This run uses the ASAP7 PDK with modified .lib files. The gates' delay, capacitance and power values were changed, so the results differ from those of the original ASAP7. The other PDK files (.lef, .gds, wire RC) are unchanged.

### src/rtl/digit_entry_pkg.sv
// Shared constants for the digit_entry keypad block: key codes and FSM state encoding.
package digit_entry_pkg;

   // FSM state encoding; plain constants keep older tools and netlists happy.
   typedef logic [1:0] state_t;

   localparam state_t ST_EMPTY = 2'd0;
   localparam state_t ST_ONE   = 2'd1;
   localparam state_t ST_TWO   = 2'd2;
   localparam state_t ST_HOLD  = 2'd3;

   // Non-digit key codes; 0xD-0xF are reserved and rejected.
   localparam logic [3:0] KEY_CLR = 4'hA;
   localparam logic [3:0] KEY_BS  = 4'hB;
   localparam logic [3:0] KEY_ENT = 4'hC;

   localparam logic [3:0] DIGIT_MAX = 4'd9;

endpackage

### src/rtl/bcd2bin.sv
// Two-digit BCD to binary converter (tens*10 + ones), purely combinational.
module bcd2bin (
   input  logic [3:0] tens,
   input  logic [3:0] ones,
   output logic [7:0] value
);

   // Widen before multiplying so 9*10 + 9 = 99 fits without truncation.
   assign value = ({4'd0, tens} * 8'd10) + {4'd0, ones};

endmodule

### src/rtl/digit_entry.sv
// Two-digit keypad entry: collects up to two BCD digits, supports clear, backspace and
// enter, and holds the committed binary value until the consumer takes it.
// Optional build macro DIGIT_ENTRY_ROLL_EN: a digit typed with two digits already present
// shifts the entry left instead of being rejected.
module digit_entry #(
   parameter int unsigned TIMEOUT_CYCLES = 0
) (
   input  logic       clk,
   input  logic       rst,
   input  logic       key_valid,
   input  logic [3:0] key_code,
   output logic       key_ready,
   output logic [3:0] tens,
   output logic [3:0] ones,
   output logic [1:0] digit_count,
   output logic       out_valid,
   output logic [7:0] out_value,
   input  logic       out_ready,
   output logic       err
);

   import digit_entry_pkg::*;

   // Idle counter only needs to reach TIMEOUT_CYCLES-1.
   localparam int unsigned IDLE_W = (TIMEOUT_CYCLES > 1) ? $clog2(TIMEOUT_CYCLES) : 1;

   state_t              state, state_d;
   logic [3:0]          tens_d, ones_d;
   logic [1:0]          count_d;
   logic [7:0]          value_d;
   logic                err_d;
   logic [IDLE_W-1:0]   idle, idle_d;
   logic [7:0]          bin;
   logic                accept;

   assign key_ready = (state != ST_HOLD);
   assign out_valid = (state == ST_HOLD);
   assign accept    = key_valid & key_ready;

   bcd2bin u_bcd2bin (
      .tens  (tens),
      .ones  (ones),
      .value (bin)
   );

   // Next-state: key decode while entering, handshake wait in HOLD, idle timeout.
   always_comb begin
      state_d = state;
      tens_d  = tens;
      ones_d  = ones;
      count_d = digit_count;
      value_d = out_value;
      err_d   = 1'b0;
      idle_d  = idle;

      if (state == ST_HOLD) begin
         idle_d = '0;
         if (out_ready) begin
            state_d = ST_EMPTY;
            tens_d  = 4'd0;
            ones_d  = 4'd0;
            count_d = 2'd0;
         end
      end else if (accept) begin
         idle_d = '0;
         if (key_code <= DIGIT_MAX) begin
            case (state)
               ST_EMPTY: begin
                  state_d = ST_ONE;
                  tens_d  = 4'd0;
                  ones_d  = key_code;
                  count_d = 2'd1;
               end
               ST_ONE: begin
                  state_d = ST_TWO;
                  tens_d  = ones;
                  ones_d  = key_code;
                  count_d = 2'd2;
               end
               default: begin
`ifdef DIGIT_ENTRY_ROLL_EN
                  tens_d = ones;
                  ones_d = key_code;
`else
                  err_d  = 1'b1;
`endif
               end
            endcase
         end else if (key_code == KEY_CLR) begin
            state_d = ST_EMPTY;
            tens_d  = 4'd0;
            ones_d  = 4'd0;
            count_d = 2'd0;
         end else if (key_code == KEY_BS) begin
            case (state)
               ST_TWO: begin
                  state_d = ST_ONE;
                  ones_d  = tens;
                  tens_d  = 4'd0;
                  count_d = 2'd1;
               end
               ST_ONE: begin
                  state_d = ST_EMPTY;
                  tens_d  = 4'd0;
                  ones_d  = 4'd0;
                  count_d = 2'd0;
               end
               default: err_d = 1'b1;
            endcase
         end else if (key_code == KEY_ENT) begin
            if (state == ST_EMPTY) begin
               err_d = 1'b1;
            end else begin
               value_d = bin;
               state_d = ST_HOLD;
            end
         end else begin
            err_d = 1'b1;
         end
      end else if (state != ST_EMPTY && TIMEOUT_CYCLES != 0) begin
         // Partial entry left untouched too long is silently discarded.
         if (idle == IDLE_W'(TIMEOUT_CYCLES - 1)) begin
            state_d = ST_EMPTY;
            tens_d  = 4'd0;
            ones_d  = 4'd0;
            count_d = 2'd0;
            idle_d  = '0;
         end else begin
            idle_d = idle + 1'b1;
         end
      end
   end

   // State and output registers; reset takes effect immediately.
   always_ff @(posedge clk or posedge rst) begin
      if (rst) begin
         state       <= ST_EMPTY;
         tens        <= 4'd0;
         ones        <= 4'd0;
         digit_count <= 2'd0;
         out_value   <= 8'd0;
         err         <= 1'b0;
         idle        <= '0;
      end else begin
         state       <= state_d;
         tens        <= tens_d;
         ones        <= ones_d;
         digit_count <= count_d;
         out_value   <= value_d;
         err         <= err_d;
         idle        <= idle_d;
      end
   end

endmodule

### config.mk
export PLATFORM = asap7
export DESIGN_NAME = digit_entry
export DESIGN_NICKNAME = d
export VERILOG_FILES = /design/src/rtl/digit_entry_pkg.sv /design/src/rtl/bcd2bin.sv /design/src/rtl/digit_entry.sv
export SDC_FILE = /design/constraint.sdc
export NUM_CORES = 1
export LEC_CHECK = 0
export ABC_AREA = 1
export BC_NLDM_LIB_FILES = /design/modified/asap7sc7p5t_AO_RVT_FF_nldm_211120.lib /design/modified/asap7sc7p5t_INVBUF_RVT_FF_nldm_220122.lib /design/modified/asap7sc7p5t_OA_RVT_FF_nldm_211120.lib /design/modified/asap7sc7p5t_SIMPLE_RVT_FF_nldm_211120.lib /design/modified/asap7sc7p5t_SEQ_RVT_FF_nldm_220123.lib
export BUFFER_PORTS_ARGS = -buffer_cell BUFx2_ASAP7_75t_R
export CAP_MARGIN = 15
export CORE_MARGIN = 1.2
export CORE_UTILIZATION = 44
export CORNER = BC
export CTS_CLUSTER_DIAMETER = 50
export DETAILED_ROUTE_END_ITERATION = 8
export GPL_TIMING_DRIVEN = 0
export PLACE_DENSITY = 0.68
export SKIP_CTS_REPAIR_TIMING = 1
export SLEW_MARGIN = 20
export SYNTH_ARGS = -nofsm -noshare
export SYNTH_HDL_FRONTEND = slang
export SYNTH_SLANG_ARGS = --single-unit
### constraint.sdc
# times in ps, capacitances in fF
create_clock -name clk -period 240 [get_ports clk]
set_input_delay 48 -clock clk [delete_from_list [all_inputs] [get_ports clk]]
set_output_delay 48 -clock clk [all_outputs]
set_load 1 [all_outputs]
### asap7_excerpts/config.mk
# Some lines of asap7/config.mk
# A value set with ?= is a default, which the design's own settings replace.
export DONT_USE_CELLS          = *x1p*_ASAP7* *xp*_ASAP7*
export DONT_USE_CELLS          += SDF* ICG*
export PLACE_DENSITY ?= 0.60
export MIN_ROUTING_LAYER       ?= M2
export MIN_CLK_ROUTING_LAYER   ?= M4
export MAX_ROUTING_LAYER       ?= M7
### asap7_excerpts/tech.lef
# Some lines of asap7/lef/asap7_tech_1x_201209.lef
LAYER M1
  TYPE ROUTING ;
  DIRECTION VERTICAL ;
  PITCH 0.036 ;
  WIDTH 0.018 ;
END M1
LAYER M2
  TYPE ROUTING ;
  DIRECTION HORIZONTAL ;
  WIDTH 0.018 ;
  PITCH 0.045 0.036 ;
END M2
LAYER M3
  TYPE ROUTING ;
  DIRECTION VERTICAL ;
  PITCH 0.036 ;
  WIDTH 0.018 ;
END M3
LAYER M4
  TYPE ROUTING ;
  DIRECTION HORIZONTAL ;
  PITCH 0.048 ;
  WIDTH 0.024 ;
END M4
LAYER M5
  TYPE ROUTING ;
  DIRECTION VERTICAL ;
  PITCH 0.048 ;
  WIDTH 0.024 ;
END M5
LAYER M6
  TYPE ROUTING ;
  DIRECTION HORIZONTAL ;
  PITCH 0.064 ;
  WIDTH 0.032 ;
END M6
LAYER M7
  TYPE ROUTING ;
  DIRECTION VERTICAL ;
  PITCH 0.064 ;
  WIDTH 0.032 ;
  TYPE ROUTING ;
  DIRECTION VERTICAL ;
END M7
# Some lines of asap7/lef/asap7sc7p5t_28_R_1x_220121a.lef
SITE asap7sc7p5t
  CLASS CORE ;
  SIZE 0.054 BY 0.270 ;
END asap7sc7p5t
### asap7_excerpts/setRC.tcl
# Some lines of asap7/setRC.tcl
# Resistance in kohm and capacitance in fF, per um of wire. Final timing uses extracted values instead.
set_layer_rc -layer M2 -resistance 4.62311E-02 -capacitance 1.84542E-01
set_layer_rc -layer M3 -resistance 3.63251E-02 -capacitance 1.53955E-01
set_layer_rc -layer M4 -resistance 2.03083E-02 -capacitance 1.89434E-01
set_layer_rc -layer M5 -resistance 1.93005E-02 -capacitance 1.71593E-01
set_layer_rc -layer M6 -resistance 1.18619E-02 -capacitance 1.76146E-01
set_layer_rc -layer M7 -resistance 1.25311E-02 -capacitance 1.47030E-01
set_wire_rc -signal -resistance 3.23151E-02 -capacitance 1.73323E-01
set_wire_rc -clock -resistance 5.13971E-02 -capacitance 1.44549E-01
### asap7_excerpts/modified/cells.lib
/* modified .lib (not the original values) */
/* An excerpt, not the whole library; the values are the modified ones that the flow read. Cells:
   for some kinds of gate, the type with the most total area after synthesis (run 1). Some cells of
   the worst setup path after synthesis (run 1) are included. Some of that path's arcs have their
   delay table, with only the index points near the path's slews and loads. Of an arc's conditions,
   only those that set its delay on the path are kept. Further tables are examples, with their first
   few index points only. Units and nominal conditions, the same in each file, are given once. Other
   cells, attributes and tables are omitted. */
/* /design/modified/asap7sc7p5t_AO_RVT_FF_nldm_211120.lib (modified) */
library (asap7sc7p5t_AO_RVT_FF_nldm_211120) {
  delay_model : table_lookup;
  capacitive_load_unit (1,ff);
  leakage_power_unit : "1pW";
  time_unit : "1ps";
  voltage_unit : "1V";
  input_threshold_pct_fall : 50;
  input_threshold_pct_rise : 50;
  nom_voltage : 0.77;
  output_threshold_pct_fall : 50;
  output_threshold_pct_rise : 50;
  slew_lower_threshold_pct_fall : 10;
  slew_lower_threshold_pct_rise : 10;
  slew_upper_threshold_pct_fall : 90;
  slew_upper_threshold_pct_rise : 90;
  lu_table_template (delay_template_7x7_x1) {
    variable_1 : input_net_transition;
    variable_2 : total_output_net_capacitance;
  }
  cell (AO21x1_ASAP7_75t_R) {
    area : 0.08748;
    leakage_power () {
      value : 114.821;
    }
    pin (Y) {
      direction : output;
      function : "(A1 * A2) + (B)";
      timing () {
        related_pin : "A1";
        timing_sense : positive_unate;
        timing_type : combinational;
        cell_rise (delay_template_7x7_x1) {
          index_1 ("5, 10");
          index_2 ("0.72, 1.44, 2.88");
          values ( \
            "15.3819, 18.2195, 23.3021", \
            "16.4771, 19.3194, 24.3953" \
          );
        }
      }
    }
    pin (A1) {
      direction : input;
      capacitance : 0.558007;
      rise_capacitance : 0.558007;
      fall_capacitance : 0.550437;
    }
    pin (A2) {
      direction : input;
      capacitance : 0.570756;
      rise_capacitance : 0.570756;
      fall_capacitance : 0.570601;
    }
    pin (B) {
      direction : input;
      capacitance : 0.571017;
      rise_capacitance : 0.564136;
      fall_capacitance : 0.571017;
    }
  }
}
/* /design/modified/asap7sc7p5t_INVBUF_RVT_FF_nldm_220122.lib (modified) */
library (asap7sc7p5t_INVBUF_RVT_FF_nldm_211120) {
  lu_table_template (delay_template_7x7_x1) {
    variable_1 : input_net_transition;
    variable_2 : total_output_net_capacitance;
  }
  cell (BUFx6f_ASAP7_75t_R) {
    area : 0.1458;
    leakage_power () {
      value : 404.442;
    }
    pin (Y) {
      direction : output;
      function : "A";
      timing () {
        related_pin : "A";
        timing_sense : positive_unate;
        timing_type : combinational;
        cell_rise (delay_template_7x7_x1) {
          index_1 ("5, 10, 20");
          index_2 ("2.88, 5.76");
          values ( \
            "13.9745, 16.0979", \
            "15.944, 18.0566", \
            "19.113, 21.2501" \
          );
        }
      }
    }
    pin (A) {
      direction : input;
      capacitance : 1.47981;
      rise_capacitance : 1.47981;
      fall_capacitance : 1.47588;
    }
  }
  cell (INVx1_ASAP7_75t_R) {
    area : 0.04374;
    leakage_power () {
      value : 34.247;
    }
    pin (Y) {
      direction : output;
      function : "!A";
    }
    pin (A) {
      direction : input;
      capacitance : 0.546973;
      rise_capacitance : 0.546942;
      fall_capacitance : 0.546973;
    }
  }
  cell (INVx3_ASAP7_75t_R) {
    area : 0.0729;
    pin (Y) {
      direction : output;
      function : "!A";
      timing () {
        related_pin : "A";
        timing_sense : negative_unate;
        timing_type : combinational;
        cell_fall (delay_template_7x7_x1) {
          index_1 ("20, 40, 80");
          index_2 ("5.76, 11.52, 23.04");
          values ( \
            "8.79274, 12.7013, 19.4956", \
            "11.2957, 16.5041, 24.4574", \
            "14.4272, 21.3919, 31.8581" \
          );
        }
      }
    }
    pin (A) {
      direction : input;
      capacitance : 1.56756;
      rise_capacitance : 1.56694;
      fall_capacitance : 1.56756;
    }
  }
}
/* /design/modified/asap7sc7p5t_OA_RVT_FF_nldm_211120.lib (modified) */
library (asap7sc7p5t_OA_RVT_FF_nldm_211120) {
  lu_table_template (delay_template_7x7_x1) {
    variable_1 : input_net_transition;
    variable_2 : total_output_net_capacitance;
  }
  power_lut_template (power_template_7x7_x1) {
    variable_1 : input_transition_time;
    variable_2 : total_output_net_capacitance;
  }
  cell (OAI21x1_ASAP7_75t_R) {
    area : 0.11664;
    leakage_power () {
      value : 108.974;
    }
    pin (Y) {
      direction : output;
      function : "(!A1 * !A2) + (!B)";
      timing () {
        related_pin : "A1";
        timing_sense : negative_unate;
        timing_type : combinational;
        cell_rise (delay_template_7x7_x1) {
          index_1 ("5, 10");
          index_2 ("0.72, 1.44");
          values ( \
            "5.41311, 6.77343", \
            "6.48196, 7.82093" \
          );
        }
      }
      internal_power () {
        related_pin : "B";
        when : "(!A1 * A2)";
        rise_power (power_template_7x7_x1) {
          index_1 ("5, 10, 20");
          index_2 ("0.72, 1.44, 2.88");
          values ( \
            "0.403498, 0.4113, 0.422151", \
            "0.39415, 0.398858, 0.408806", \
            "0.394262, 0.397835, 0.401558" \
          );
        }
      }
    }
    pin (A1) {
      direction : input;
      capacitance : 1.28878;
      rise_capacitance : 1.28878;
      fall_capacitance : 1.27392;
    }
    pin (A2) {
      direction : input;
      capacitance : 1.12208;
      rise_capacitance : 1.12071;
      fall_capacitance : 1.12208;
    }
    pin (B) {
      direction : input;
      capacitance : 1.43405;
      rise_capacitance : 1.4334;
      fall_capacitance : 1.43405;
    }
  }
}
/* /design/modified/asap7sc7p5t_SIMPLE_RVT_FF_nldm_211120.lib (modified) */
library (asap7sc7p5t_SIMPLE_RVT_FF_nldm_250407) {
  lu_table_template (delay_template_7x7) {
    variable_1 : input_net_transition;
    variable_2 : total_output_net_capacitance;
  }
  power_lut_template (power_template_7x7) {
    variable_1 : input_transition_time;
    variable_2 : total_output_net_capacitance;
  }
  cell (AND2x4_ASAP7_75t_R) {
    area : 0.1458;
    cell_leakage_power : 374.705;
    leakage_power () {
      value : 374.705;
    }
    pin (Y) {
      direction : output;
      function : "(A * B)";
      timing () {
        related_pin : "A";
        timing_sense : positive_unate;
        timing_type : combinational;
        cell_rise (delay_template_7x7) {
          index_1 ("5, 10, 20");
          index_2 ("2.88, 5.76, 11.52");
          values ( \
            "16.283, 19.1562, 24.1157", \
            "17.4039, 20.2777, 25.2395", \
            "19.3607, 22.2515, 27.249" \
          );
        }
      }
    }
    pin (A) {
      direction : input;
      capacitance : 1.37651;
      rise_capacitance : 1.37651;
      fall_capacitance : 1.34893;
    }
    pin (B) {
      direction : input;
      capacitance : 1.32651;
      rise_capacitance : 1.32415;
      fall_capacitance : 1.32651;
    }
  }
  cell (FAx1_ASAP7_75t_R) {
    area : 0.20412;
    cell_leakage_power : 296.677;
    leakage_power () {
      value : 296.677;
    }
    pin (CON) {
      direction : output;
      function : "(!A * !B) + (!A * !CI) + (!B * !CI)";
      timing () {
        related_pin : "CI";
        timing_sense : negative_unate;
        timing_type : combinational;
        when : "(!A * B)";
        cell_rise (delay_template_7x7) {
          index_1 ("5, 10");
          index_2 ("2.88, 5.76, 11.52");
          values ( \
            "20.9397, 33.4853, 58.4516", \
            "22.2038, 34.7894, 59.7599" \
          );
        }
      }
    }
    pin (SN) {
      direction : output;
      function : "(A * B * !CI) + (A * !B * CI) + (!A * B * CI) + (!A * !B * !CI)";
    }
    pin (A) {
      direction : input;
      capacitance : 1.77765;
      rise_capacitance : 1.77765;
      fall_capacitance : 1.77602;
    }
    pin (B) {
      direction : input;
      capacitance : 1.95052;
      rise_capacitance : 1.94768;
      fall_capacitance : 1.95052;
    }
    pin (CI) {
      direction : input;
      capacitance : 1.43662;
      rise_capacitance : 1.43466;
      fall_capacitance : 1.43662;
    }
  }
  cell (NAND2x1_ASAP7_75t_R) {
    area : 0.08748;
    cell_leakage_power : 88.3576;
    leakage_power () {
      value : 88.3576;
    }
    pin (Y) {
      direction : output;
      function : "(!A) + (!B)";
      timing () {
        related_pin : "A";
        timing_sense : negative_unate;
        timing_type : combinational;
        cell_rise (delay_template_7x7) {
          index_1 ("5, 10, 20, 40");
          index_2 ("0.72, 1.44, 2.88, 5.76");
          values ( \
            "6.1264, 7.70819, 10.7829, 16.8231", \
            "7.42124, 9.01248, 12.1082, 18.1706", \
            "9.7125, 11.6058, 14.8236, 20.897", \
            "13.0291, 15.4624, 19.655, 26.4571" \
          );
        }
      }
      internal_power () {
        related_pin : "B";
        rise_power (power_template_7x7) {
          index_1 ("5, 10");
          index_2 ("0.72, 1.44, 2.88");
          values ( \
            "0.354819, 0.387932, 0.418229", \
            "0.323616, 0.352345, 0.38576" \
          );
        }
      }
    }
    pin (A) {
      direction : input;
      capacitance : 1.13293;
      rise_capacitance : 1.13293;
      fall_capacitance : 1.09758;
    }
    pin (B) {
      direction : input;
      capacitance : 1.13458;
      rise_capacitance : 1.13289;
      fall_capacitance : 1.13458;
    }
  }
  cell (NOR2x2_ASAP7_75t_R) {
    area : 0.1458;
    cell_leakage_power : 111.933;
    leakage_power () {
      value : 111.933;
    }
    pin (Y) {
      direction : output;
      function : "(!A * !B)";
      timing () {
        related_pin : "A";
        timing_sense : negative_unate;
        timing_type : combinational;
        cell_rise (delay_template_7x7) {
          index_1 ("5, 10, 20");
          index_2 ("1.44, 2.88");
          values ( \
            "8.33223, 10.6846", \
            "9.79843, 12.2327", \
            "11.6917, 14.6035" \
          );
        }
      }
    }
    pin (A) {
      direction : input;
      capacitance : 2.48781;
      rise_capacitance : 2.40576;
      fall_capacitance : 2.48781;
    }
    pin (B) {
      direction : input;
      capacitance : 2.62736;
      rise_capacitance : 2.62736;
      fall_capacitance : 2.62238;
    }
  }
  cell (OR2x2_ASAP7_75t_R) {
    area : 0.08748;
    pin (Y) {
      direction : output;
      function : "(A) + (B)";
      timing () {
        related_pin : "B";
        timing_sense : positive_unate;
        timing_type : combinational;
        cell_rise (delay_template_7x7) {
          index_1 ("20, 40, 80, 160");
          index_2 ("1.44, 2.88");
          values ( \
            "14.6118, 16.533", \
            "17.7802, 19.7532", \
            "21.9516, 24.018", \
            "27.2882, 29.5782" \
          );
        }
      }
    }
    pin (A) {
      direction : input;
      capacitance : 0.706166;
      rise_capacitance : 0.690659;
      fall_capacitance : 0.706166;
    }
    pin (B) {
      direction : input;
      capacitance : 0.703612;
      rise_capacitance : 0.703612;
      fall_capacitance : 0.702909;
    }
  }
  cell (OR4x1_ASAP7_75t_R) {
    area : 0.10206;
    cell_leakage_power : 88.7771;
    leakage_power () {
      value : 88.7771;
    }
    pin (Y) {
      direction : output;
      function : "(A) + (B) + (C) + (D)";
    }
    pin (A) {
      direction : input;
      capacitance : 0.808024;
      rise_capacitance : 0.808024;
      fall_capacitance : 0.806117;
    }
    pin (B) {
      direction : input;
      capacitance : 0.754783;
      rise_capacitance : 0.740637;
      fall_capacitance : 0.754783;
    }
    pin (C) {
      direction : input;
      capacitance : 0.753171;
      rise_capacitance : 0.737589;
      fall_capacitance : 0.753171;
    }
    pin (D) {
      direction : input;
      capacitance : 0.775445;
      rise_capacitance : 0.758504;
      fall_capacitance : 0.775445;
    }
  }
  cell (TIEHIx1_ASAP7_75t_R) {
    area : 0.04374;
    cell_leakage_power : 1.08106;
    leakage_power () {
      value : 1.08106;
    }
    pin (H) {
      direction : output;
      function : "1";
    }
  }
  cell (XOR2x2_ASAP7_75t_R) {
    area : 0.16038;
    cell_leakage_power : 167.183;
    leakage_power () {
      value : 167.183;
    }
    pin (Y) {
      direction : output;
      function : "(A * !B) + (!A * B)";
      timing () {
        related_pin : "A";
        timing_sense : non_unate;
        timing_type : combinational;
        cell_rise (delay_template_7x7) {
          index_1 ("5, 10, 20");
          index_2 ("1.44, 2.88, 5.76");
          values ( \
            "24.6444, 27.4026, 32.0978", \
            "26.2099, 28.9724, 33.6667", \
            "28.9324, 31.6973, 36.3945" \
          );
        }
      }
    }
    pin (A) {
      direction : input;
      capacitance : 0.906202;
      rise_capacitance : 0.836034;
      fall_capacitance : 0.906202;
    }
    pin (B) {
      direction : input;
      capacitance : 0.984383;
      rise_capacitance : 0.984383;
      fall_capacitance : 0.978432;
    }
  }
}
/* /design/modified/asap7sc7p5t_SEQ_RVT_FF_nldm_220123.lib (modified) */
library (asap7sc7p5t_SEQ_RVT_FF_nldm_220123) {
  lu_table_template (delay_template_7x7) {
    variable_1 : input_net_transition;
    variable_2 : total_output_net_capacitance;
  }
  power_lut_template (passive_power_template_7x1) {
    variable_1 : input_transition_time;
  }
  cell (DFFASRHQNx1_ASAP7_75t_R) {
    area : 0.37908;
    leakage_power () {
      value : 274.566;
    }
    pin (QN) {
      direction : output;
      function : "IQN";
      timing () {
        related_pin : "CLK";
        timing_sense : non_unate;
        timing_type : rising_edge;
        cell_rise (delay_template_7x7) {
          index_1 ("5, 10");
          index_2 ("1.44, 2.88, 5.76");
          values ( \
            "42.4996, 48.6207, 58.7826", \
            "44.1011, 50.2251, 60.3849" \
          );
        }
      }
    }
    pin (CLK) {
      direction : input;
      capacitance : 0.513215;
      rise_capacitance : 0.513215;
      fall_capacitance : 0.513017;
      internal_power () {
        when : "(!D * !RESETN * !SETN * !QN)";
        rise_power (passive_power_template_7x1) {
          index_1 ("5, 10, 20");
          values ( \
            "0.48837, 0.481304, 0.474459" \
          );
        }
      }
    }
    pin (D) {
      direction : input;
      capacitance : 0.635898;
      rise_capacitance : 0.635898;
      fall_capacitance : 0.632921;
    }
    pin (RESETN) {
      direction : input;
      capacitance : 0.818967;
      rise_capacitance : 0.818967;
      fall_capacitance : 0.816309;
    }
    pin (SETN) {
      direction : input;
      capacitance : 1.18775;
      rise_capacitance : 1.18535;
      fall_capacitance : 1.18775;
    }
    ff (IQN,IQNN) {
      clear : "!SETN";
      clocked_on : "CLK";
      next_state : "!D";
      preset : "!RESETN";
    }
  }
}
The following results are with the modified .lib, not the original.
# Cells and area after synthesis (run 1), for the excerpt's cell types
# cell count area_um2
set synth_cell_usage {}
lappend synth_cell_usage {DFFASRHQNx1 21 7.961}
lappend synth_cell_usage {NAND2x1 54 4.724}
lappend synth_cell_usage {OAI21x1 37 4.316}
lappend synth_cell_usage {INVx1 49 2.143}
lappend synth_cell_usage {FAx1 2 0.408}
lappend synth_cell_usage {OR4x1 4 0.408}
lappend synth_cell_usage {XOR2x2 2 0.321}
lappend synth_cell_usage {BUFx6f 2 0.292}
lappend synth_cell_usage {INVx3 4 0.292}
lappend synth_cell_usage {OR2x2 2 0.175}
lappend synth_cell_usage {AND2x4 1 0.146}
lappend synth_cell_usage {NOR2x2 1 0.146}
lappend synth_cell_usage {AO21x1 1 0.087}
lappend synth_cell_usage {TIEHIx1 1 0.044}
lappend synth_cell_usage {{other types (14)} 27 3.368}
lappend synth_cell_usage {{all cells} 208 24.830}

# Cell delays on the worst setup path before layout (run 1)
# Ideal clock, no wire load.
dict set report synth_path_start {
  kind {flip-flop to flip-flop}
  launch_clock_arrival_ps 0.0
}
# cell arc edges in_slew_ps fanout load_cap_fF cell_delay_ps out_arrival_ps
set synth_path_arcs {}
lappend synth_path_arcs {DFFASRHQNx1 CLK->QN rise->rise 0.0 3 3.68 49.8 49.8}
lappend synth_path_arcs {INVx3 A->Y rise->fall 33.6 7 8.02 12.4 62.2}
lappend synth_path_arcs {NAND2x1 A->Y fall->rise 15.6 1 0.55 8.3 70.5}
lappend synth_path_arcs {INVx1 A->Y rise->fall 8.5 1 1.44 5.7 76.2}
lappend synth_path_arcs {FAx1 CI->CON fall->rise 7.1 3 3.27 23.2 99.3}
lappend synth_path_arcs {OR2x2 B->Y rise->rise 44.3 1 0.55 17.0 116.3}
lappend synth_path_arcs {INVx1 A->Y rise->fall 5.4 1 1.27 4.6 121.0}
lappend synth_path_arcs {OAI21x1 A1->Y fall->rise 6.0 1 0.55 5.3 126.3}
lappend synth_path_arcs {INVx1 A->Y rise->fall 6.9 1 1.10 4.6 130.9}
lappend synth_path_arcs {NAND2x1 A->Y fall->rise 5.7 3 2.50 10.2 141.1}
lappend synth_path_arcs {XOR2x2 A->Y rise->rise 15.8 1 0.63 26.2 167.3}
lappend synth_path_arcs {OA21x2 A1->Y rise->rise 7.1 1 0.64 10.6 177.9}
dict set report synth_capture {
  t_arrival_ps 177.9
  t_required_ps 224.8
  setup_slack_ps 46.9
}

The following results are with the modified .lib, not the original.
==> results of run 1 <==
[routing by layer]
| layer | routed length, µm | global-route usage [%] | vias up |
|---|---|---|---|
| M4 | 24 | 1.23 | 12 |
| M1 | - | - | 698 |
| M5 | 12 | 1.84 | 0 |
| M3 | 195 | 10.7 | 46 |
| M2 | 162 | 12.0 | 886 |
| M7 | 0 | 0 | - |
| M6 | 0 | 0 | 0 |
[area by class of cell]
| type | count | area, µm² |
|---|---|---|
| inverter | 60 | 2.95 |
| timing repair buffer | 28 | 2.04 |
| clock inverter | 1 | 0.0437 |
| sequential | 21 | 7.96 |
| clock buffer | 3 | 0.219 |
| tie | 21 | 0.919 |
| buffer | 6 | 0.860 |
| tap | 54 | 1.57 |
| multi-input combinational | 120 | 13.0 |
| fill | 326 | 24.7 |
[stage by stage]
step | total power, µW | instances | utilization (%)
finish | 930 | 314 | 54.5
global route | 968 | 314 | 54.5
CTS | 937 | 314 | 54.5
detailed placement | 871 | 310 | 54.0
global placement | 869 | 310 | 54.0
floorplan | 748 | 228 | -
[worst reg2reg max path: cells and delay by family, from the launching register on]
| kind | cells | stage delay [ps] |
|---|---|---|
| AO/OA/AOI/OAI | 2 | 16 |
| XOR/XNOR | 1 | 27 |
| buffers and inverters | 4 | 29 |
| AND/OR/NAND/NOR | 3 | 38 |
| adder cells (fa/ha/maj) | 1 | 24 |
| flip-flops | 1 | 60 |
[where the power goes]
| part | leakage (µW) | internal [µW] | switching (µW) |
|---|---|---|---|
| clock | 0.000219 | 28.3 | 41.3 |
| sequential | 0.00335 | 287 | 37.4 |
| combinational | 0.0173 | 245 | 290 |
[sequential cells by signal, indices dropped and copies added, names as in the netlist]
register,cells
digit_count,2
err,1
ones,4
out_value,8
state,2
tens,4
[worst min-delay path by stage]
stage	to	slack, ps	cells after the start
floorplan	out_value[4]$_DFFE_PP0P_	36	1
global placement	out_value[4]$_DFFE_PP0P_	37	1
detailed placement	out_value[4]$_DFFE_PP0P_	37	1
CTS	out_value[1]$_DFFE_PP0P_	22	2
global route	digit_count[1]$_DFFE_PP0P_	22	2
finish	ones[0]$_DFFE_PP0P_	22	2
[cells in the final DEF (no fill, tap or decap), drive strengths merged, types with 3 or more instances in the layout]
cell / Yosys / layout
BUF: 6 / 37
DFFASRHQN: 21 / 21
INV: 60 / 61
NAND2: 56 / 56
OA21: 5 / 5
OAI21: 37 / 37
OAI22: 4 / 4
OR2: 3 / 3
OR4: 4 / 4
TIEHI: 1 / 21
[logic make-up (layout without fill, tap and decap cells)]
kind of cell | Yosys count | after routing | synth area share (%)
compound gates | 47 | 47 | 22.1
xor+xnor | 3 | 3 | 1.94
other cells | 1 | 21 | 0.176
simple gates | 68 | 68 | 26.7
buf+inv | 66 | 98 | 15.3
fa+ha+maj | 2 | 2 | 1.64
flops | 21 | 21 | 32.1
==> results by stage, run 1 <==
GRT:
- The total routing resource utilization after global routing is 5.32%.
- The pin count of the biggest net entering global routing is 22.
- The number of global-route vias before repair is 1528.
- After global routing the overflow that remains totals 0.
- The first global-routing pass estimated between 600 and 700 µm of wire.

STA:
- The total negative setup slack is 0 ps.
- Across the routed clock network, the largest skew measured is ~3.3 ps.
- In the post-route analysis, the smallest setup slack over all paths is between 30 and 40 ps.
- The fraction of the cycle the final worst path needs is 87.5%.
- Counting I/O delays and the setup requirement, the final critical path takes between 200 and 250 ps.
- The number of failing setup endpoints in the final timing report is 0.
- The transition time at the pin with the least slew margin is ~100 ps.
- The final count of hold timing violations is 0.
- The worst hold margin is 22.4 ps.
- The final max-slew violation count is 0.
- Based on the critical path, the design can be clocked at up to around 4800 MHz.
- The worst pin sits at a relative slew slack of between 60% and 70%.
- Setup repair after global routing left no endpoint under its margin.

Worst setup path:
- The launching element of the worst setup path is state[0]$_DFFE_PP0P_.
- The worst path arrival time is ~160 ps.
- The signal on the critical path passes through INVx3 > NAND2x2 > BUFx2.
- Along the worst path, the maximum fanout reaches 8.
- Among all stages on the critical path, the largest delay is contributed by DFFASRHQNx1.
- The startpoint of the most critical register-to-register path is tens[0]$_DFFE_PP0P_.
- The required time of the critical path is 192 ps.
- For this run, the slowest stage of the critical path takes 60 ps.
- The critical path contains buffers and inverters numbering 2 combined.
- The worst register-to-register path has a setup slack of 35 ps.
- The endpoint kind of the worst setup timing path is an output pin.
- The length in cells of the worst reg-to-reg path is 11.
- In this run the number of cells on the critical path is 3.
- The largest delay contributor family on the critical path is flip-flops.
- The worst reg2reg path endpoint is out_value[5]$_DFFE_PP0P_.
- The worst setup path is of the reg2out kind.
- The startpoint type of the worst setup path is a register.
- The end point of the critical path is key_ready.

Clock tree:
- TritonCTS built the clock tree.
- The clock root buffer is BUFx2.
- The number of CTS-inserted buffers is 3.
- The number of levels in the clock H-tree is 1.
- The clock transition at the registers of the reported paths is 33 ps.
- The clock latency on the worst-skew pair is around 44 ps.
- The number of clock sinks seen by CTS is 21.
- The maximum root-to-sink buffer count is 2.

Yosys:
- The most used standard cell by instance count after synthesis is NAND2x1.
- Among all flip-flop cells after synthesis, the most frequent one is DFFASRHQNx1.
- DFFASRHQNx1 takes more of the synthesized area than any other cell.
- Sequential elements use 32.1% of the synthesized area.
- The average cell area after synthesis is 0.119 µm².
- The instance count of the mapped netlist is 208.
- The mapped netlist covers 24.8 µm².
- After synthesis the netlist holds a flip-flop and latch count of 21.
- Ranked by total cell area, the synthesized netlist is headed by DFFASRHQNx1 (32%), NAND2x1 (19%), OAI21x1 (17%), INVx1 (8.6%), OAI22x1 (2.3%).
- After synthesis, the largest area contributor takes up 32.1% of total cell area.
- Of all flip-flops after synthesis, the portion carrying an async set or reset was 100%.
- By count the netlist is led by NAND2x1 (54), INVx1 (49), OAI21x1 (37).
- The number of library cell types mapped by synthesis is 28.
- The warning count from the yosys run is 1.

Place:
- In this run the cell area measured after placement is 29.3 µm².
- The placer's final routability congestion estimate is 0.508.
- Port buffering added 28 buffers.
- Once detailed placement completed, the half-perimeter wirelength came to 328 µm.
- The post-place setup slack is 37.7 ps.

Detailed routing:
- The first routing iteration left 21 violations.
- The average via count per standard cell is 5.23.
- The count of nets left with antenna violations once routing finished came out at 0.
- In the routed design, unresolved DRC markers number 0.
- Detailed routing inserted a total of 1642 vias.
- The total wirelength of the detailed-routed design is 395 µm.
- After detailed routing, the average wire length per cell comes to 1.26 µm.
- The detailed-router iteration count before antenna repair is 3.

Layout:
- Relative to the synthesized area, the layout overhead comes to 19.1%.
- Once layout is done, the placed cells without fillers occupy 29.6 µm².
- Cells with a size suffix above 1 make up 24.6% of the layout.
- For this run, the post-layout net count is approximately 270.
- The diode insertion count for antenna repair is 0.

Floorplanning:
- The overall die height is 9.91 µm.
- Measured along the x axis, the die boundary spans 9.91 µm.
- The starting density of the core is 45.7%.
- The site row count is 27.
- The region available for standard cell placement spans approximately 54 µm².
- 29 I/O pins were placed.
- The total die area is 98.2 µm².

Flow run:
- The count of maximum capacitance violations is 0.

Status:
- The run finished with clean final reports.

Hold path:
- In this run the worst hold path is classified as in2async.

Power:
- Power spread over the standard cell area amounts to between 30000 and 40000 nW/µm².
- The worst vdd rail ir drop is 6590 µV.
- In this run the static leakage power is approximately 0.021 µW.
Power figures use the tool's default switching activity.
==> run 2, diff against run 1 <==
Settings changed: CTS_BUF_LIST set to BUFx4_ASAP7_75t_R, PLACE_DENSITY 0.68 to 0.7.
Clock period 240 ps to 170 ps, I/O delays scaled along.
The following results are with the modified .lib, not the original.
==> results by stage, run 2 (synthesis gave the netlist of run 1 again) <==
Place:
- The half-perimeter wire length after detailed placement is 335 µm.
- Input and output buffers added on the ports amount to 28.
- Prior to clock tree synthesis, the placed netlist has a worst setup slack of -31.6 ps.
- The placer's final routability congestion estimate is 0.517.

Hold path:
- The worst hold path belongs to the class in2async.

Layout:
- The most frequent standard cell in the layout excluding fill and tap cells is NAND2x1.
- Fill cells in the final layout number about 300.
- Summing all multi-input logic gate instances after layout gives roughly 14 µm².
- The top cell types in the final layout, fill and taps aside, are NAND2x1 (46), INVx1 (39), OAI21x1 (37), BUFx3 (36).
- The register with the most flip-flops in the final layout is out_value.
- The area used by sequential logic in the layout is between 7 and 8 µm².
- The final net count is 308.
- The register with the most flip-flops in the layout has 8 of them.
- The post-route netlist has 40.7% of its cells at a drive strength greater than 1.
- The signed area change from the synthesized netlist to the final layout is 37.5%.
- The diode insertion count for antenna repair is 0.
- The largest registers in the layout are out_value: 8 flops, ones: 4 flops, tens: 4 flops.

Power:
- IR analysis of the VDD net gives a maximum drop of 9350 µV.
- The net switching power is 581 µW.
- The internal portion of total power is 1050 µW.
- Net switching is 35.7% of the power.
- The total power draw is 1630 µW.
- The power density over cell area is 47700 nW/µm².
- The portion of total power attributed to combinational logic is 63.7%.
- The share of total power dissipated in sequential elements is about 28%.
- The clock network accounts for 8.2% of the total power.
- The leakage power is 0.0291 µW.

STA:
- Setup repair after global routing could not meet its margin everywhere.
- The final max-slew violation count is 0.
- After routing, the total negative slack on setup checks comes to -180 ps.
- The fraction of the cycle the final worst path needs is 111%.
- The tightest hold path in the finished design has a slack of 3.49 ps.
- The max-slew headroom at the worst pin is a little under 70%.
- Setup violations remaining at the end of the flow were counted as 20.
- Timing would allow up to 5320 MHz.
- For the finished layout, the period the worst path requires is between 150 and 200 ps.
- The transition time at the pin with the least slew margin is ~100 ps.
- The setup clock skew after layout is 2.84 ps.
- The final count of hold timing violations was 0.
- The worst-case setup margin in the final layout is -17.9 ps.

Worst setup path:
- The worst path arrival time is 225 ps.
- The required time of the critical path is 207 ps.
- The highest net fanout along the worst path is 4.
- The critical path is of the reg2reg type.
- The critical path goes through INVx3 > NAND2x1 > INVx2 > FAx1 > BUFx3 > FAx1 > XOR2x2 > NAND2x1 > OAI21x1.
- The critical-path cell with the highest stage delay is DFFASRHQNx1.
- STA classifies the critical path startpoint as a register.
- The endpoint kind of the worst setup timing path is a register.
- The setup check on the worst reg-to-reg path leaves a slack of -18 ps.
- The largest stage delay on the critical path is about 55 ps.

Status:
- The flow ran to the end, but the final reports show violations.
- The checks that failed: setup timing.

Floorplanning:
- For this configuration, the core starts out at a cell density of a little under half.
- The die covers 98.2 µm².
- The die outline width is about 10 µm.
- The die is 9.91 µm tall.
- The core region is 54.3 µm².
- In this run the core area contains 27 standard-cell rows.
- The number of primary I/O pins is 29.

Detailed routing:
- Once detail routing completed, the nets flagged for antenna violations numbered 0.
- The violation count after the first detailed-routing iteration is 65.
- The number of remaining DRC errors is 0.
- The number of vias in the routed layout is 1848.
- For this run, the detailed router's first-pass iteration total came to 2.
- Using the TritonRoute via totals, the vias-per-cell ratio works out to about 5.3.
- The total wirelength of the detailed-routed design is 457 µm.
- The detail-routed net length per standard cell is 1.30 µm.

GRT:
- Across every metal layer, demand over resource in global routing totals 5.44%.
- The first-pass GRT wire length is 702 µm.
- The remaining global-route overflow is 0.
- The number of global-route vias before repair is around 1.6k.
- The pin count of the biggest net entering global routing is 22.

Clock tree:
- The number of CTS-inserted buffers is 3.
- The number of clock sinks seen by CTS is 21.
- The number of levels in the clock H-tree is 1.
- CTS placed an instance of BUFx4 at the clock tree root.
- The clock latency on the worst-skew pair is 51 ps.
- The longest clock path from root to sink contains 2 buffers.
- The TritonCTS clock tree is done.
- The clock transition at the registers of the reported paths is about 23 ps.

Flow run:
- The count of maximum capacitance violations is 0.
## run 2: cell count changes in the layout (fill, tap and decap cells not counted), moves of 9 or more
cell	delta
INVx1	-11
BUFx6f	+11
INVx2	+9
BUFx2	-11
BUFx3	+36
## run 2: critical path: cells and delay by family (launching register included)
kind	cells	cell delay (ps)
simple gates	2	15
compound gates	1	4
xor+xnor	1	28
fa+ha+maj	2	34
flops	1	55
buf+inv	3	38
## run 2: final timing paths
path | start | to | cells after the start
min in group clk | key_code[3] | ones[3]$_DFFE_PP0P_ | 5
setup reg to reg | tens[0]$_DFFE_PP0P_ | out_value[4]$_DFFE_PP0P_ | 9
setup / recovery | tens[0]$_DFFE_PP0P_ | out_value[4]$_DFFE_PP0P_ | 9
hold reg to reg | out_value[4]$_DFFE_PP0P_ | out_value[4]$_DFFE_PP0P_ | 1
hold / removal | rst | out_value[1]$_DFFE_PP0P_ | 2
max in group asynchronous | rst | ones[3]$_DFFE_PP0P_ | 2
## run 2: layer usage
metal	up-vias	wire length [µm]	share of wire, %	track usage [%]
M1	773	-	-	-
M2	995	177	39	11.6
M3	60	242	53	11.6
M4	20	25	5.5	1.69
M5	0	12	2.6	1.45
M6	0	0	0	0
M7	-	0	0	0
## run 2: stage by stage
step / area (µm²) / util (%) / instances
2_1_floorplan: 25.7 / - / 228
3_3_place_gp: 29.3 / 54.0 / 310
3_5_place_dp: 29.3 / 54.0 / 310
4_1_cts: 29.7 / 54.7 / 314
5_1_grt: 34.1 / 62.8 / 351
6_report: 34.1 / 62.8 / 351
## run 2: area by class of cell
type,count,area share [%]
sequential,21,23.3
clock inverter,1,0.214
timing repair buffer,66,17.6
buffer,4,1.71
multi-input combinational,121,39.8
inverter,60,9.18
tap,54,4.61
tie,21,2.69
clock buffer,3,0.897
## run 2: power by group through the flow
| stage | logic, µW | registers (µW) | clock network [µW] |
|---|---|---|---|
| global placement | 757 | 468 | 0 |
| finish | 1040 | 457 | 133 |
| CTS | 763 | 460 | 134 |
| global route | 1080 | 462 | 141 |
| detailed placement | 761 | 469 | 0 |
| floorplan | 592 | 463 | 0 |
==> run 3, diff against run 2 <==
Settings changed: CTS_CLUSTER_SIZE set to 10, SETUP_SLACK_MARGIN set to 20.0.
The following results are with the modified .lib, not the original.
==> results by stage, run 3 (synthesis gave the netlist of run 1 again) <==
Layout:
- Leaving out fill and tap cells, the most frequent cell in the layout is BUFx3.
- The diode insertion count for antenna repair is 0.
- The final net count is 323.
- Summing all non-filler instances in the final layout gives an area of ~36 µm².
- Measured on the finished design, the core utilization comes to 65.9%.
- The post-route netlist has between 40% and 50% of its cells at a drive strength greater than 1.
- The library cells used most frequently in the layout, excluding fill and tap cells, are BUFx3 (61), NAND2x1 (49), INVx1 (39), OAI21x1 (37).
- The number of flip-flops in the largest register is 8.
- The largest registers in the layout are out_value: 8 flops, ones: 4 flops, tens: 4 flops.
- The signed area change from the synthesized netlist to the final layout is 44.3%.
- The filler cells instantiated in the layout total 311.
- Counting flops per register, the top entry is out_value.

Clock tree:
- The tree is rooted in a BUFx4.
- The TritonCTS clock tree is done.
- Clock-pin slew was measured on the worst setup and hold paths at 23 ps.
- The number of clock buffers added by TritonCTS is 3.
- The later pin in the worst-skew pair is clocked with a latency of 50 ps.
- The maximum root-to-sink buffer count is 2.
- In this run the number of H-tree levels came out at 1.
- The number of clock sinks seen by CTS is 21.

Worst setup path:
- The number of cells on the worst reg-to-reg path is 11.
- The setup path with the least slack is of type reg2out.
- The launching element of the worst setup path is state[0]$_DFFE_PP0P_.
- The worst setup path is captured at an output pin.
- STA puts the critical path data arrival time at roughly 160 ps.
- The startpoint of the most critical register-to-register path is state[0]$_DFFE_PP0P_.
- The required time of the critical path is 136 ps.
- STA classifies the critical path startpoint as a register.
- The worst reg2reg path endpoint is out_value[7]$_DFFE_PP0P_.
- The worst-case register-to-register setup slack is -19 ps.
- The end point of the critical path is key_ready.
- The highest net fanout along the worst path is 7.

Power:
- After layout, the design draws a total of 1830 µW.
- The power density over cell area is 51100 nW/µm².
- The worst vdd rail ir drop is roughly 9400 µV.
- The analysis attributes to cell leakage a power of ~0.032 µW.

Floorplanning:
- 29 I/O pins were placed.
- The overall die height is approximately 10 µm.
- The die outline width is 9.91 µm.
- The total die area is 98.2 µm².
- The floorplan core area is 54.3 µm².
- The starting density of the core is 45.7%.
- The site row count is 27.

STA:
- Setup violations remaining at the end of the flow were counted as 26.
- The final critical path takes up 113% of the cycle.
- For the pin with the worst max-slew slack, the measured transition is 101 ps.
- The final count of hold timing violations is 0.
- After layout, the minimum clock period comes to 192 ps.
- The final max-slew violation count was 0.
- Across the routed clock network, the largest skew measured is 2.54 ps.
- Hold timing on the final database bottoms out at a slack of 3.11 ps.
- The timing-limited maximum frequency is 5210 MHz.
- Measured against its own limit, the worst slew margin works out to 68.4%.
- After layout, the worst setup slack is -21.8 ps.
- Setup repair after global routing could not meet its margin everywhere.

Detailed routing:
- The antenna violation net count after detailed routing is 0.
- The routed layout has 1885 vias.
- The total wirelength of the detailed-routed design is between 400 and 500 µm.
- The number of remaining DRC errors is 0.
- The violation count after the first detailed-routing iteration is 28.
- In the routed layout, each cell is associated on average with a via count of 5.15.
- The detail-routed net length per standard cell is 1.30 µm.
- The detailed-router iteration count before antenna repair is 2.

Place:
- At the end of routability-driven placement, the weighted congestion stood at 0.511.
- Detailed placement finished with a half-perimeter wire length of 334 µm.
- Once placement finished, the instance area stood at approximately 29 µm².
- The number of port buffers is 28.

GRT:
- After global routing the overflow that remains totals 0.
- The total routing resource utilization after global routing is under 10%.
- The first-pass GRT wire length is between 600 and 700 µm.
- The number of global-route vias before repair is 1580.
- The pin count of the biggest net entering global routing is 22.

Hold path:
- The path class of the tightest hold or removal check is in2async.

Flow run:
- Max-cap violations in this run came to 0.

Status:
- The run finished, with violations left.
- The checks that failed: setup timing.
run 3: where the power goes:
| group | internal [µW] | switching [µW] |
|---|---|---|
| sequential | 406 | 47.3 |
| combinational | 745 | 498 |
| clock | 71.4 | 61.1 |
| total | 1220 | 607 |
run 3: how the worst min path moves through the flow:
stage / startpoint / endpoint / cells past startpoint
6_report: rst / out_value[4]$_DFFE_PP0P_ / 2
4_1_cts: rst / out_value[0]$_DFFE_PP0P_ / 2
3_5_place_dp: out_value[4]$_DFFE_PP0P_ / out_value[4]$_DFFE_PP0P_ / 1
3_3_place_gp: out_value[4]$_DFFE_PP0P_ / out_value[4]$_DFFE_PP0P_ / 1
2_1_floorplan: out_value[4]$_DFFE_PP0P_ / out_value[4]$_DFFE_PP0P_ / 1
5_1_grt: rst / out_value[2]$_DFFE_PP0P_ / 2
run 3: critical path: stages, from the launching register on:
cell and delay [ps]:
DFFASRHQNx1 58, INVx3 10, NAND2x2 16, BUFx3 21
run 3: layout make-up:
type	count	area [µm²]	share of cell area [%]
plain buffers	6	0.933	2.60
clock buffers	3	0.306	0.855
clock inverters	1	0.0729	0.203
inverters	60	3.13	8.75
multi-input cells	120	13.3	37.2
flip-flops and latches	21	7.96	22.2
well taps	54	1.57	4.40
tie cells	21	0.919	2.56
repair buffers	80	7.60	21.2
run 3: stage by stage:
stage / std cells / setup slack, ps / TNS [ps]
floorplan: 228 / -22.1 / -43.1
detailed placement: 310 / -30.8 / -90.6
global placement: 310 / -30.0 / -83.4
finish: 366 / -21.8 / -330
CTS: 314 / -34.3 / -247
global route: 366 / -25.7 / -452
run 3: layer usage:
layer | GRT usage (%) | wire length, µm
M7 | 0 | 0
M6 | 0 | 0
M5 | 1.28 | 7
M4 | 1.77 | 26
M3 | 11.1 | 256
M2 | 12.0 | 185
